--- config.mk ---
export PLATFORM = asap7
export DESIGN_NAME = neighbor_fifo_reader
export DESIGN_NICKNAME = d
export VERILOG_FILES = /design/src/rtl/neighbor_fifo_reader.sv
export SDC_FILE = /design/constraint.sdc
export NUM_CORES = 1
export LEC_CHECK = 0
export BUFFER_PORTS_ARGS = -buffer_cell BUFx3_ASAP7_75t_R
export CAP_MARGIN = 20
export CORE_MARGIN = 1.2
export CORE_UTILIZATION = 42
export CORNER = WC
export DETAILED_ROUTE_END_ITERATION = 7
export GPL_ROUTABILITY_DRIVEN = 0
export PLACE_DENSITY = 0.72
export RECOVER_POWER = 100
export SLEW_MARGIN = 20
export SYNTH_ARGS = -nofsm -noshare
export SYNTH_HDL_FRONTEND = slang
export SYNTH_SLANG_ARGS = --single-unit
export TNS_END_PERCENT = 50
--- constraint.sdc ---
# times in ps, capacitances in fF
create_clock -name wclk -period 1670 [get_ports wclk]
set_input_delay 0 -clock wclk [delete_from_list [all_inputs] [get_ports wclk]]
set_output_delay 0 -clock wclk [all_outputs]
set_load 1 [all_outputs]
--- src/rtl/neighbor_fifo_reader.sv ---
// neighbor_fifo_reader: read side of the neighbour-info sync FIFO feeding a 2-entry skid buffer,
// with a flush mode that drains and discards FIFO contents, plus saturating delivery/drop counters.
module neighbor_fifo_reader #(
  parameter int DATA_W = 64,
  parameter int CNT_W  = 16
) (
  input  logic              wclk,
  input  logic              rst,
  input  logic              fifo_rempty,
  output logic              fifo_rinc,
  input  logic [DATA_W-1:0] fifo_rdata,
  output logic              out_valid,
  input  logic              out_ready,
  output logic [DATA_W-1:0] out_data,
  input  logic              flush_req,
  output logic              flush_done,
  output logic              busy,
  output logic [CNT_W-1:0]  deliver_cnt,
  output logic [CNT_W-1:0]  drop_cnt
);
  typedef enum logic [1:0] {IDLE, RUN, FLUSH} state_t;
  state_t r_state, w_state_nxt;
  logic r_pend;
  logic [1:0] r_occ;
  logic r_rptr, r_wptr;
  logic [DATA_W-1:0] r_mem [2];
  logic [CNT_W-1:0] r_deliver_cnt, r_drop_cnt;
  logic w_pop, w_push, w_flush_go, w_discard;
  logic [2:0] w_room;
  logic [1:0] w_occ_nxt, w_drop_add;
  logic [CNT_W:0] w_dlv_sum, w_drop_sum;

  assign out_valid   = (r_state != FLUSH) && (r_occ != 2'd0);
  assign out_data    = r_mem[r_rptr];
  assign w_pop       = out_valid && out_ready;
  assign w_flush_go  = flush_req && (r_state != FLUSH);
  // an entry arriving on the flush-entry edge or during FLUSH is dropped, never buffered
  assign w_discard   = w_flush_go || (r_state == FLUSH);
  assign w_push      = r_pend && !w_discard;
  assign w_room      = {1'b0, r_occ} + {2'b0, r_pend} - {2'b0, w_pop};
  assign fifo_rinc   = rst && !fifo_rempty &&
                       ((r_state == FLUSH) || (!flush_req && (w_room < 3'd2)));
  assign w_occ_nxt   = w_flush_go ? 2'd0 : r_occ + {1'b0, w_push} - {1'b0, w_pop};
  assign w_drop_add  = w_flush_go ? r_occ + {1'b0, r_pend} - {1'b0, w_pop}
                                  : ((r_state == FLUSH) ? {1'b0, r_pend} : 2'd0);
  assign w_dlv_sum   = {1'b0, r_deliver_cnt} + {{CNT_W{1'b0}}, w_pop};
  assign w_drop_sum  = {1'b0, r_drop_cnt} + {{(CNT_W-1){1'b0}}, w_drop_add};
  assign busy        = (r_state != IDLE) || (r_occ != 2'd0) || r_pend;
  assign deliver_cnt = r_deliver_cnt;
  assign drop_cnt    = r_drop_cnt;

  always_comb begin
    w_state_nxt = r_state;
    flush_done  = 1'b0;
    case (r_state)
      IDLE:  w_state_nxt = flush_req ? FLUSH : (!fifo_rempty ? RUN : IDLE);
      RUN:   w_state_nxt = flush_req ? FLUSH :
                           ((fifo_rempty && !r_pend && r_occ == 2'd0) ? IDLE : RUN);
      FLUSH: begin
        flush_done  = fifo_rempty && !r_pend;
        w_state_nxt = flush_done ? IDLE : FLUSH;
      end
      default: w_state_nxt = IDLE;
    endcase
  end

  always_ff @(posedge wclk or negedge rst) begin
    if (!rst) begin
      r_state       <= IDLE;
      r_pend        <= 1'b0;
      r_occ         <= 2'd0;
      r_rptr        <= 1'b0;
      r_wptr        <= 1'b0;
      r_mem[0]      <= '0;
      r_mem[1]      <= '0;
      r_deliver_cnt <= '0;
      r_drop_cnt    <= '0;
    end else begin
      r_state       <= w_state_nxt;
      r_pend        <= fifo_rinc;
      r_occ         <= w_occ_nxt;
      r_deliver_cnt <= w_dlv_sum[CNT_W] ? '1 : w_dlv_sum[CNT_W-1:0];
      r_drop_cnt    <= w_drop_sum[CNT_W] ? '1 : w_drop_sum[CNT_W-1:0];
      if (w_push) r_mem[r_wptr] <= fifo_rdata;
      if (w_flush_go) begin
        r_rptr <= 1'b0;
        r_wptr <= 1'b0;
      end else begin
        r_rptr <= r_rptr ^ w_pop;
        r_wptr <= r_wptr ^ w_push;
      end
    end
  end
endmodule

After elaboration in Yosys (flattened, before gate mapping)
Cells that the tools add are included.
Widths: inputs -> output; s select.
{"block": "totals", "regBits": 167, "inputBits": 69, "out_inout_bits": 100, "word_cells": 70}
{"block": "classes", "add_sub_neg": 8, "magnitude_cmp": 4, "eq_ne": 3, "n_mux": 20, "bitwise": 4, "reduce_logical": 22}
{"operator": "$mux 64", "count": 4}
{"operator": "$bwmux 128", "count": 1}
{"operator": "$demux 64 s1", "count": 1}
{"operator": "$mux 16", "count": 2}
{"operator": "$add 16x1->17", "count": 1}
{"operator": "$add 16x2->17", "count": 1}
{"operator": "$logic_and 1x1->1", "count": 10}
{"operator": "$mux 2", "count": 5}
{"operator": "$mux 1", "count": 6}
{"operator": "$pmux 2 s3", "count": 1}
{"operator": "$add 2x1->2", "count": 2}
{"operator": "$ge 2x2->1 const B", "count": 2}
{"operator": "$logic_not 1->1", "count": 4}
{"operator": "$logic_not 2->1", "count": 2}
{"operator": "$logic_or 1x1->1", "count": 4}
{"operator": "$not 1->2", "count": 2}
{"operator": "$reduce_bool 2->1", "count": 2}
{"operator": "$sub 2x1->2", "count": 2}
{"operator": "$add 2x1->3", "count": 1}
{"operator": "$lt 3x2->1 const B", "count": 1}
{"operator": "$sub 3x1->3", "count": 1}
{"operator": "$eq 2x1->1 const B", "count": 1}
{"operator": "$eq 2x2->1 const B", "count": 1}
{"operator": "$lt 2x1->1 const B", "count": 1}
{"operator": "2 further kinds", "count": 3}

Longest topological paths before layout
Gate-level depths: netlist (run 1).
{"block": "depth", "ltp_word": 8, "depth_mapped": 15, "depth_no_buf": 12}

Worst setup path before layout (run 1)
Ideal clock, no wire load.
{"block": "synth_path", "kind": "reg-to-reg", "start": "register r_state[1]", "end": "register r_drop_cnt[14] (netlist: drop_cnt[14])", "setup_ps": 11.3, "arrival_time_ps": 755.6, "t_required_ps": 1658.7, "slack_ps": 903.1, "stages_incl_launch_ff": 15, "path_buffers": 2, "synth_period_minus_slack_ps": 766.9, "cell_sequence": "DFFASRHQNx1 > INVx1 > AO211x2 > AOI21x1 > OA211x2 > NOR2x1 > FAx1 > BUFx2 > OR3x1 > OR5x1 > OR2x2 > BUFx6f > OR3x1 > OR3x1 > AND2x2"}
{"block": "synth_via", "elab_chain_len": 7, "elab_cells_between_ends": 10, "cone_classes": "2 x add/sub; 2 x eq/ne; 3 x mux; 3 x reduce/logical"}
{"item": "start, declared", "line_no": "22", "source": "state_t r_state, w_state_nxt;"}
{"item": "start signal, assigned", "line_no": "79", "source": "r_state <= w_state_nxt;"}
{"item": "$ne 2x2->1", "line_no": "33, 36"}
{"item": "$logic_and 1x1->1", "line_no": "33", "source": "assign out_valid = (r_state != FLUSH) && (r_occ != 2'd0);"}
{"item": "$logic_and 1x1->1", "line_no": "35", "source": "assign w_pop = out_valid && out_ready;"}
{"item": "$sub 2x1->2", "line_no": "44", "source": "assign w_drop_add = w_flush_go ? r_occ + {1'b0, r_pend} - {1'b0, w_pop}"}
{"item": "$mux 2 (*)", "line_no": "44"}
{"item": "$add 16x2->17 (*)", "line_no": "47", "source": "assign w_drop_sum = {1'b0, r_drop_cnt} + {{(CNT_W-1){1'b0}}, w_drop_add};"}
{"item": "$mux 16 (*)", "line_no": "83", "source": "r_drop_cnt <= w_drop_sum[CNT_W] ? '1 : w_drop_sum[CNT_W-1:0];"}
{"item": "end signal, assigned", "line_no": "83"}
{"item": "end, declared", "line_no": "27", "source": "logic [CNT_W-1:0] r_deliver_cnt, r_drop_cnt;"}
Mark *: on every way between the ends. The rest lies on a longest branch, timed or not.
A chain may end at the register's enable or synchronous reset.

Final worst setup path (run 1)
{"block": "layout_path", "start": "register r_state[1]", "end": "register r_mem[86] (netlist name)"}
{"block": "layout_via", "elab_chain_len": 5, "elab_cells_between_ends": 6, "cone_classes": "2 x eq/ne; 4 x reduce/logical"}
{"item": "$ne 2x2->1", "line_no": "36", "source": "assign w_flush_go = flush_req && (r_state != FLUSH);"}
{"item": "$logic_and 1x1->1", "line_no": "36"}
{"item": "$logic_or 1x1->1 (*)", "line_no": "38", "source": "assign w_discard = w_flush_go || (r_state == FLUSH);"}
{"item": "$logic_not 1->1 (*)", "line_no": "39", "source": "assign w_push = r_pend && !w_discard;"}
{"item": "$logic_and 1x1->1 (*)", "line_no": "39"}
{"item": "end signal, assigned by index", "line_no": "84", "source": "if (w_push) r_mem[r_wptr] <= fifo_rdata;"}
{"item": "end, declared", "line_no": "26", "source": "logic [DATA_W-1:0] r_mem [2];"}
Marks and branches as above.

==> summary.json, run 1 <==
{
  "diodes": 0,
  "maximum_number_of_pins_on_one_net_before_global_route_repair": 98,
  "tns_ps": 0,
  "tightest_slew_ps": 437.6,
  "fp.dieW_microns": 19.49,
  "fraction_of_layout_cells_with_a_size_suffix_above_1_pct": 44.86,
  "finClkSkew_ps": 9.501,
  "fin_nets": 1535,
  "clk-insertion-delay-late_ps": 125,
  "setup.worst_path.end_class": "register",
  "dominant_register_cell_in_the_synthesized_netlist": "DFFASRHQNx1_ASAP7_75t_R",
  "grt_pass1_vias": 9112,
  "setup_viol": 0,
  "synthesis.instances": 872,
  "cp.depth": 9,
  "crit_top_cell": "BUFx2_ASAP7_75t_R",
  "timing.critical_path.slowest_cell_delay_ps": 178,
  "dr.first_iter.drc_count": 180,
  "hold_class": "input port to register",
  "gr-usage-all-layers_pct": 8.589,
  "critPathLaunchType": "register",
  "core_area_sq_um": 284.7,
  "grt_remaining_overflow": 0,
  "yosys.area.top_type_share_pct": 51.61,
  "crit_path_max_fanout": 41,
  "placementRows": 62,
  "drt-pass1-iter-count": 4,
  "post_layout_nonfiller_instances": 1602,
  "synth_top_cells_by_area": "DFFASRHQNx1_ASAP7_75t_R, AO21x1_ASAP7_75t_R, NAND2x1_ASAP7_75t_R, OA21x2_ASAP7_75t_R, NOR2x1_ASAP7_75t_R",
  "clockRootBuffer": "BUFx4_ASAP7_75t_R",
  "worstPathCellList": "INVx1 -> NAND2x1 -> AND4x1 -> BUFx2 -> BUFx2 -> BUFx2 -> NOR2x1 -> AO21x1 -> BUFx2",
  "ff_latch_area_sq_um": 63.31,
  "routed_via_density": 6.225,
  "period_needed_ps": 901.8,
  "rsz0062_at_grt": "false",
  "placedInstanceArea_sq_um": 145.1,
  "min_delay_path_depth": 6,
  "power_density_mw_per_mm2": 2708,
  "timing.critical_path.slowest_stage_cell": "BUFx2_ASAP7_75t_R",
  "cts.sinks": 167,
  "yosys_register_bits": 167,
  "synth-seq-area-share_pct": 51.61,
  "timing.final.hold_violations": 0,
  "cts_tree": "built",
  "wire_length_of_the_first_global_routing_pass_microns": 4382,
  "synth.lib_cells_used.distinct": 33,
  "h-tree-depth": 4,
  "wl_microns": 2749,
  "synth-compound-area-share_pct": 19.34,
  "timing.setup.critical_path_class": "register to register",
  "summed_area_of_non_filler_cells_in_the_final_layout_sq_um": 170.1,
  "drc_errors": 0,
  "cp.required_ps": 1784,
  "most_used_standard_cells_in_the_synthesized_netlist": "DFFASRHQNx1_ASAP7_75t_R, AO21x1_ASAP7_75t_R, INVx1_ASAP7_75t_R",
  "cp.buffers_inverters": 5,
  "yosys.area_share.adder_pct": 0.1664,
  "achievable-frequency_mhz": 1109,
  "synth.yosys.warnings": 1,
  "areaGrowthSynthToFinish_pct": 38.69,
  "static_leakage_power_uw": 1.704,
  "cp_top_family": "buffers and inverters",
  "rr_worst_depth": 9,
  "fp.dieH_microns": 19.49,
  "dieArea_sq_um": 379.8,
  "slew_headroom_pct": -36.74,
  "synth_xor_area_share_pct": 1.177,
  "cp.arrival_ps": 1016,
  "detailroute.via_count": 9972,
  "dp.final_hpwl_microns": 1651,
  "post-place-cells": 1284,
  "synth_comb_area_leader": "simple AND/OR/NAND/NOR gates",
  "post-synth-top-count-cell": "DFFASRHQNx1_ASAP7_75t_R",
  "ir_drop_mv": 1.023,
  "final-max-slew-violation-count": 125,
  "io_buffer_count": 168,
  "post_synth_and_or_nand_nor_area_fraction_pct": 20.29,
  "start_util_pct": 43.08,
  "multi_input_comb_area_sq_um": 50.20,
  "period_utilization_pct": 54.00,
  "top_level_ports": 169,
  "path_clk_slew_ps": 27,
  "finalCoreUtilization_pct": 59.74,
  "avg_synthesized_cell_area_sq_um": 0.1407,
  "syn_area_sq_um": 122.7,
  "synth-async-reset-ratio_pct": 100.0,
  "cts-root-to-sink-buffers": 2,
  "tritoncts.num_buffers": 17,
  "violated_checks": "max-slew violations",
  "yosysTopAreaCell": "DFFASRHQNx1_ASAP7_75t_R",
  "cap_violations": 0,
  "antenna_left": 0,
  "detail_route.wl_per_cell_microns": 1.716,
  "status": "finished with violations",
  "fillers": 1524
}
==> cell type report <==
class | instances | share of cell area, %
tie | 167 | 4.294
timing repair buffer | 463 | 20.44
clock inverter | 14 | 1.414
multi-input combinational | 536 | 29.51
clock buffer | 18 | 2.100
sequential | 167 | 37.21
inverter | 113 | 2.905
tap | 124 | 2.125
==> state kept, by name, summed over array words and instances, names as in the netlist <==
name / count
deliver_cnt: 16
r_occ: 2
r_wptr: 1
r_mem: 128
r_state: 2
r_pend: 1
r_rptr: 1
drop_cnt: 16
==> cell families after synthesis <==
| family | Yosys count |
|---|---|
| AOI/OAI and AO/OA | 246 |
| xor gates and xnor gates | 9 |
| adders and majority gates | 1 |
| buffers and inverters | 168 |
| DFF | 167 |
| other | 1 |
| and+or+nand+nor | 280 |
==> final timing paths <==
check | from | to | slack [ps]
setup / recovery | r_state[1]$_DFF_PN0_ | r_mem[86]$_DFFE_PN0P_ | 768
hold / removal | fifo_rdata[34] | r_mem[34]$_DFFE_PN0P_ | 7
setup reg to reg | r_state[1]$_DFF_PN0_ | r_mem[86]$_DFFE_PN0P_ | 768
hold reg to reg | deliver_cnt[15]$_DFF_PN0_ | deliver_cnt[15]$_DFF_PN0_ | 88
max in group asynchronous | rst | deliver_cnt[6]$_DFF_PN0_ | 1293
min in group asynchronous | rst | r_mem[65]$_DFFE_PN0P_ | 34
==> cell usage in the layout, fill, tap and decap left out, types with 3 or more instances in the layout <==
master and instances:
AND2x2_ASAP7_75t_R 67, AND3x1_ASAP7_75t_R 6, AO21x1_ASAP7_75t_R 144, AOI21x1_ASAP7_75t_R 6
BUFx10_ASAP7_75t_R 17, BUFx2_ASAP7_75t_R 394, BUFx3_ASAP7_75t_R 68, CKINVDCx5p33_ASAP7_75t_R 5
DFFASRHQNx1_ASAP7_75t_R 167, INVx1_ASAP7_75t_R 113, INVx3_ASAP7_75t_R 4, INVx5_ASAP7_75t_R 3
NAND2x1_ASAP7_75t_R 87, NOR2x1_ASAP7_75t_R 71, OA211x2_ASAP7_75t_R 5, OA21x2_ASAP7_75t_R 74
OAI21x1_ASAP7_75t_R 9, OR2x2_ASAP7_75t_R 11, OR3x1_ASAP7_75t_R 22, OR4x1_ASAP7_75t_R 10
TIEHIx1_ASAP7_75t_R 167, XNOR2x2_ASAP7_75t_R 7
==> metrics by stage <==
stage               setup WS, ps  hold slack, ps  power [uW]
floorplan                  903.1          -28.25       299.5
global placement           867.1           25.98       368.9
detailed placement         852.8           26.01       370.3
CTS                        845.0          -25.16       473.7
global route               735.6          0.1344       480.2
finish                     768.2           7.421       460.7
==> worst reg2reg max path, delay by kind of cell, from the launching register on <==
family                 cells  stage delay, ps
and+or+nand+nor            3             210
AOI/OAI and AO/OA          1              44
buffers and inverters      5             520
DFF                        1             117
==> per-layer routing <==
metal | routed length [microns] | global-route usage, %
M7 | 0 | 0
M6 | 0 | 0
M5 | 81 | 2.083
M4 | 301 | 2.476
M3 | 1307 | 16.46
M2 | 1059 | 21.23
==> where the power goes <==
group	switching, uW	internal, uW
clock network	38.8	38.9
registers	28.4	137
logic	86.3	130
==> repair_timing <==
| item | in CTS | in global routing |
|---|---|---|
| hold endpoints to repair | 197 | 35 |
| hold buffers | 264 | 16 |
| setup buffers | 0 | 0 |
No activity file was read; power rests on OpenSTA's default activity.
==> run 2, diff against run 1 <==
--- a/config.mk
+++ b/config.mk
@@ -5,6 +5,7 @@
 export SDC_FILE = /design/constraint.sdc
 export NUM_CORES = 1
 export LEC_CHECK = 0
+export ABC_AREA = 1
 export BUFFER_PORTS_ARGS = -buffer_cell BUFx3_ASAP7_75t_R
 export CAP_MARGIN = 20
 export CORE_MARGIN = 1.2
@@ -12,7 +13,7 @@
 export CORNER = WC
 export DETAILED_ROUTE_END_ITERATION = 7
 export GPL_ROUTABILITY_DRIVEN = 0
-export PLACE_DENSITY = 0.72
+export PLACE_DENSITY = 0.74
 export RECOVER_POWER = 100
 export SLEW_MARGIN = 20
 export SYNTH_ARGS = -nofsm -noshare
==> constraint.sdc (replaced) <==
# times in ps, capacitances in fF
create_clock -name wclk -period 750 [get_ports wclk]
set_input_delay 0 -clock wclk [delete_from_list [all_inputs] [get_ports wclk]]
set_output_delay 0 -clock wclk [all_outputs]
set_load 1 [all_outputs]
==> summary.json, run 2 <==
{
  "status": "finished with violations",
  "violated_checks": "max-slew violations",
  "synth_top_cells_by_area": "DFFASRHQNx1_ASAP7_75t_R, AO21x1_ASAP7_75t_R, NAND2x1_ASAP7_75t_R, NOR2x1_ASAP7_75t_R, OA21x2_ASAP7_75t_R",
  "synth-async-reset-ratio_pct": 100.0,
  "areaGrowthSynthToFinish_pct": 41.96,
  "drc_errors": 0,
  "grt_remaining_overflow": 0,
  "synth.lib_cells_used.distinct": 35,
  "post-synth-top-count-cell": "DFFASRHQNx1_ASAP7_75t_R",
  "period_utilization_pct": 96.64,
  "path_clk_slew_ps": 28,
  "clk-insertion-delay-late_ps": 127,
  "top_level_ports": 169,
  "crit_path_max_fanout": 5,
  "detail_route.wl_per_cell_microns": 1.780,
  "fraction_of_layout_cells_with_a_size_suffix_above_1_pct": 44.05,
  "fp.dieH_microns": 19.76,
  "top_register": "r_mem",
  "rr_worst_depth": 17,
  "placementRows": 63,
  "h-tree-depth": 4,
  "dp.final_hpwl_microns": 1747,
  "worstSetupEndpoint": "drop_cnt[14]$_DFF_PN0_",
  "synth-seq-area-share_pct": 50.02,
  "dominant_register_cell_in_the_synthesized_netlist": "DFFASRHQNx1_ASAP7_75t_R",
  "avg_synthesized_cell_area_sq_um": 0.1424,
  "slew_headroom_pct": -64.88,
  "tightest_slew_ps": 527.6,
  "start_util_pct": 43.06,
  "period_needed_ps": 724.8,
  "timing.reg2reg.setup_slack_ps": 25,
  "setup_viol": 0,
  "wl_microns": 3008,
  "yosysTopAreaCell": "DFFASRHQNx1_ASAP7_75t_R",
  "achievable-frequency_mhz": 1380,
  "synthesis.instances": 889,
  "routed_via_density": 6.199,
  "dr.first_iter.drc_count": 195,
  "launch_point_of_the_worst_path": "r_state[1]$_DFF_PN0_",
  "power_density_mw_per_mm2": 6189,
  "drt-pass1-iter-count": 3,
  "finalCoreUtilization_pct": 61.12,
  "fin_nets": 1621,
  "diodes": 0,
  "min_delay_path_depth": 7,
  "finClkSkew_ps": 10.00,
  "maximum_number_of_pins_on_one_net_before_global_route_repair": 79,
  "gr-usage-all-layers_pct": 9.061,
  "antenna_left": 0,
  "final_common_cell": "BUFx2_ASAP7_75t_R",
  "setup.worst_path.end_class": "register",
  "dieArea_sq_um": 390.4,
  "cts-root-to-sink-buffers": 2,
  "yosys.area.top_type_share_pct": 50.02,
  "critPathLaunchType": "register",
  "rr_startpoint": "r_state[1]$_DFF_PN0_",
  "core_area_sq_um": 293.9,
  "ir_drop_mv": 2.663,
  "cp.required_ps": 843,
  "fillers": 1404,
  "largest_register_ffs": 128,
  "io_buffer_count": 168,
  "cap_violations": 0,
  "wire_length_of_the_first_global_routing_pass_microns": 4639,
  "fp.dieW_microns": 19.76,
  "final-max-slew-violation-count": 133,
  "timing.final.hold_violations": 0,
  "synth.yosys.warnings": 1,
  "detailroute.via_count": 10480,
  "rr_endpoint": "drop_cnt[14]$_DFF_PN0_",
  "static_leakage_power_uw": 1.862,
  "most_used_standard_cells_in_the_synthesized_netlist": "DFFASRHQNx1_ASAP7_75t_R, AO21x1_ASAP7_75t_R, INVx1_ASAP7_75t_R",
  "finalHoldWorstSlack_ps": 0.9152,
  "clockRootBuffer": "BUFx4_ASAP7_75t_R",
  "cts.sinks": 167,
  "yosys_register_bits": 167,
  "timing.setup.critical_path_class": "register to register",
  "cts_tree": "built",
  "tritoncts.num_buffers": 17,
  "most-common-layout-cells": "BUFx2_ASAP7_75t_R, DFFASRHQNx1_ASAP7_75t_R, TIEHIx1_ASAP7_75t_R",
  "hold_class": "input port to register",
  "cp.arrival_ps": 818,
  "syn_area_sq_um": 126.6,
  "grt_pass1_vias": 9655
}
## run 2: what timing repair did
item / CTS / global route
setup endpoints to repair: 6 / 8
cloned: 0 / 0
pin swaps: 1 / 7
endpoints found under the hold margin: 268 / 74
hold buffers: 271 / 53
setup buffers: 2 / 11
## run 2: power breakdown
group / internal [uW] / switching (uW) / total (uW)
clock: 92.0 / 83.3 / 175
combinational: 310 / 242 / 553
sequential: 331 / 51.7 / 383
total: 733 / 377 / 1110
## run 2: area by class of cell
cell class | instances | area, sq um | share of cell area (%)
multi-input combinational | 546 | 53.83 | 29.96
tap | 126 | 3.674 | 2.045
inverter | 120 | 5.293 | 2.946
clock inverter | 12 | 1.137 | 0.6330
tie | 167 | 7.305 | 4.066
sequential | 167 | 63.31 | 35.24
clock buffer | 20 | 3.922 | 2.183
timing repair buffer | 532 | 41.19 | 22.93
## run 2: worst min path at each step
| stage | start | to |
|---|---|---|
| finish | flush_req | r_occ[1]$_DFF_PN0_ |
| global route | flush_req | r_occ[0]$_DFF_PN0_ |
| CTS | out_ready | r_rptr$_DFF_PN0_ |
| detailed placement | rst | deliver_cnt[7]$_DFF_PN0_ |
| global placement | rst | deliver_cnt[10]$_DFF_PN0_ |
| floorplan | rst | deliver_cnt[0]$_DFF_PN0_ |
## run 2: layer usage
layer  GRT usage (%)  share of wire [%]  routed length [microns]  vias to the layer above
M7                 0                  0                        0                        -
M6                 0                  0                        0                        0
M5             2.331                3.5                      104                        0
M4             2.576                 11                      333                      100
M3             18.76                 51                     1537                      665
M2             20.64                 34                     1033                     5715
M1                 -                  -                        -                     3997
## run 2: kinds of logic after synthesis
logic type      share of synthesized area (%)
buf+inv                                 7.569
other cells                           0.03456
fa+ha+maj                              0.1613
compound gates                          17.86
xor+xnor                                1.774
simple gates                            22.58
flops                                   50.02
## run 2: worst max-delay path, stage by stage, from the launching register on
cell                     delay, ps
DFFASRHQNx1_ASAP7_75t_R        104
INVx2_ASAP7_75t_R               37
NAND2x2_ASAP7_75t_R             20
BUFx2_ASAP7_75t_R               41
NAND3x2_ASAP7_75t_R             24
OAI21x1_ASAP7_75t_R             27
AOI21x1_ASAP7_75t_R             33
NAND2x1_ASAP7_75t_R             25
INVx1_ASAP7_75t_R               23
FAx1_ASAP7_75t_R                32
INVx1_ASAP7_75t_R               21
AND3x2_ASAP7_75t_R              50
NAND2x1_ASAP7_75t_R             19
OR4x1_ASAP7_75t_R               80
NOR2x2_ASAP7_75t_R              34
AND3x2_ASAP7_75t_R              55
XOR2x2_ASAP7_75t_R              49
NAND2x2_ASAP7_75t_R             16
## run 2: stage by stage
step | std cells | TNS, ps | instance area, sq um | power (uW) | setup slack (ps)
6_report | 1690 | 0 | 179.7 | 1112 | 25.17
4_1_cts | 1624 | 0 | 175.5 | 1105 | 1.491
2_1_floorplan | 1055 | 0 | 133.9 | 718.9 | 0.4080
3_5_place_dp | 1319 | -9.914 | 150.4 | 880.7 | -6.020
5_1_grt | 1690 | -2.386 | 179.7 | 1156 | -2.386
3_3_place_gp | 1319 | 0 | 150.4 | 876.7 | 3.536
==> run 3, diff against run 2 <==
--- a/config.mk
+++ b/config.mk
@@ -13,6 +13,7 @@
 export CORNER = WC
 export DETAILED_ROUTE_END_ITERATION = 7
 export GPL_ROUTABILITY_DRIVEN = 0
+export MAX_ROUTING_LAYER = M5
 export PLACE_DENSITY = 0.74
 export RECOVER_POWER = 100
 export SLEW_MARGIN = 20
==> constraint.sdc (replaced) <==
# times in ps, capacitances in fF
create_clock -name wclk -period 750 [get_ports wclk]
set_input_delay 0 -clock wclk [delete_from_list [all_inputs] [get_ports wclk]]
set_output_delay 0 -clock wclk [all_outputs]
set_load 5 [all_outputs]
==> summary.json, run 3 (synthesis results as in run 2) <==
{
  "status": "finished with violations",
  "violated_checks": "max-slew violations",
  "fp.dieH_microns": 19.76,
  "cp.buffers_inverters": 2,
  "crit_path_max_fanout": 6,
  "sequential_group_share_of_total_power_pct": 31.3,
  "switching_share_pct": 40.96,
  "ir_drop_mv": 3.499,
  "start_util_pct": 43.06,
  "hold_class": "input port to register",
  "grt_pass1_vias": 9567,
  "final_common_cell": "BUFx2_ASAP7_75t_R",
  "cap_violations": 0,
  "core_area_sq_um": 293.9,
  "detail_route.wl_per_cell_microns": 1.746,
  "fillers": 1399,
  "rr_worst_depth": 16,
  "detailroute.via_count": 10460,
  "timing.final.hold_violations": 0,
  "worstHoldStart": "fifo_rdata[53]",
  "setup_viol": 0,
  "critPathLaunchType": "register",
  "worstPathCellList": "INVx2 -> NOR2x2 -> NOR2x2 -> AOI21x1 -> OAI21x1 -> NAND3x1 -> AOI21x1 -> FAx1 -> INVx1 -> AND3x4 -> NAND2x2 -> OR4x1 -> NOR2x2 -> AND3x4 -> XOR2x2 -> NAND2x2",
  "cts.sinks": 167,
  "min_delay_path_depth": 6,
  "whs_endpoint": "r_mem[117]$_DFFE_PN0P_",
  "static_leakage_power_uw": 1.831,
  "gr-usage-all-layers_pct": 11.59,
  "routed_via_density": 6.155,
  "timing.setup.critical_path_class": "register to register",
  "fraction_of_layout_cells_with_a_size_suffix_above_1_pct": 44.37,
  "cp.required_ps": 841,
  "diodes": 0,
  "cts-root-to-sink-buffers": 2,
  "top_register": "r_mem",
  "fin_nets": 1630,
  "placementRows": 63,
  "most-common-layout-cells": "BUFx2_ASAP7_75t_R, DFFASRHQNx1_ASAP7_75t_R, TIEHIx1_ASAP7_75t_R",
  "rr_endpoint": "drop_cnt[14]$_DFF_PN0_",
  "crit_top_cell": "NOR2x2_ASAP7_75t_R",
  "path_clk_slew_ps": 28,
  "drt-pass1-iter-count": 4,
  "drc_errors": 0,
  "finalCoreUtilization_pct": 61.29,
  "setup.worst_path.end_class": "register",
  "dp.final_hpwl_microns": 1736,
  "share_comb_of_total_power_pct": 54.6,
  "finalHoldWorstSlack_ps": 4.294,
  "cp_top_family": "simple AND/OR/NAND/NOR gates",
  "clk-insertion-delay-late_ps": 128,
  "pwr-share-clk_pct": 14.2,
  "dr.first_iter.drc_count": 278,
  "slew_headroom_pct": -54.27,
  "h-tree-depth": 4,
  "cp.arrival_ps": 826,
  "wire_length_of_the_first_global_routing_pass_microns": 4616,
  "wl_microns": 2967,
  "timing.critical_path.slowest_cell_delay_ps": 122,
  "areaGrowthSynthToFinish_pct": 42.36,
  "power_density_mw_per_mm2": 6783,
  "total_switching_power_uw": 500.6,
  "maximum_number_of_pins_on_one_net_before_global_route_repair": 82,
  "antenna_left": 0,
  "cell_internal_pwr_uw": 719.7,
  "io_buffer_count": 168,
  "tritoncts.num_buffers": 17,
  "finClkSkew_ps": 9.081,
  "tightest_slew_ps": 493.7,
  "dieArea_sq_um": 390.4,
  "cts_tree": "built",
  "period_utilization_pct": 97.96,
  "timing.reg2reg.setup_slack_ps": 15,
  "final-max-slew-violation-count": 360,
  "largest_register_ffs": 128,
  "grt_remaining_overflow": 0,
  "achievable-frequency_mhz": 1361,
  "ff_latch_area_sq_um": 63.31,
  "period_needed_ps": 734.7,
  "timing.critical_path.slowest_stage_cell": "DFFASRHQNx1_ASAP7_75t_R",
  "fp.dieW_microns": 19.76,
  "clockRootBuffer": "BUFx4_ASAP7_75t_R",
  "top_level_ports": 169,
  "multi_input_comb_area_sq_um": 53.89,
  "rr_startpoint": "r_state[0]$_DFF_PN0_"
}
run 3: cell types whose count changed in the layout (fill, tap and decap cells not counted), sizes merged:
cell     before  now
BUF         552  559
CKINVDC       0    4
INV         132  130
run 3: area by class of cell:
type                       count  area share (%)
timing repair buffer         541           22.69
clock buffer                  18           1.983
multi-input combinational    546           29.91
inverter                     120           2.938
sequential                   167           35.14
clock inverter                14           1.246
tie                          167           4.054
tap                          126           2.039
run 3: worst reg2reg max path: cells and delay by family (launching register included):
kind,cells,stage delay (ps)
XOR/XNOR,1,46
buffers and inverters,2,59
adder cells (fa/ha/maj),1,46
AO/OA/AOI/OAI,3,88
flip-flops,1,122
AND/OR/NAND/NOR,9,337
run 3: per-stage QoR:
step	setup WS, ps	cells	setup TNS [ps]	area, sq um	total power [uW]
global route	-3.009	1699	-3.009	180.2	1267
floorplan	6.284	1055	0	134.2	843.5
global placement	-34.08	1312	-109.7	150.0	1001
CTS	5.750	1623	0	176.7	1235
detailed placement	-43.62	1314	-223.9	150.5	1008
finish	15.32	1699	0	180.2	1222
run 3: metal layers:
layer  GRT usage, %  wire length [microns]  vias up  share of wire, %
M3            18.04                   1519      672                51
M4            2.436                    300      114                10
M7                -                      0        -                 0
M2            20.59                   1046     5655                35
M6                -                      0        0                 0
M1                -                      -     4016                 -
M5            2.476                    100        0               3.4
run 3: timing repair:
item | in CTS | in global routing
hold buffers | 271 | 64
pin swaps | 4 | 8
endpoints found under the setup margin | 12 | 4
hold endpoints to repair | 272 | 106
setup buffers | 6 | 11
run 3: how the worst max path moves through the flow:
stage | from | to | slack, ps | cells past startpoint
finish | r_state[0]$_DFF_PN0_ | drop_cnt[14]$_DFF_PN0_ | 15 | 16
global route | r_state[0]$_DFF_PN0_ | drop_cnt[14]$_DFF_PN0_ | -3 | 16
CTS | r_occ[0]$_DFF_PN0_ | drop_cnt[14]$_DFF_PN0_ | 6 | 16
detailed placement | r_occ[0]$_DFF_PN0_ | drop_cnt[9]$_DFF_PN0_ | -44 | 15
global placement | r_occ[0]$_DFF_PN0_ | drop_cnt[9]$_DFF_PN0_ | -34 | 15
floorplan | r_state[0]$_DFF_PN0_ | drop_cnt[14]$_DFF_PN0_ | 6 | 16
run 3: power groups by stage:
stage          Clock, uW  Combinational, uW  Sequential [uW]
2_1_floorplan          0                461              382
3_3_place_gp           0                614              387
3_5_place_dp           0                620              388
4_1_cts              175                676              383
5_1_grt              182                697              388
6_report             173                667              382
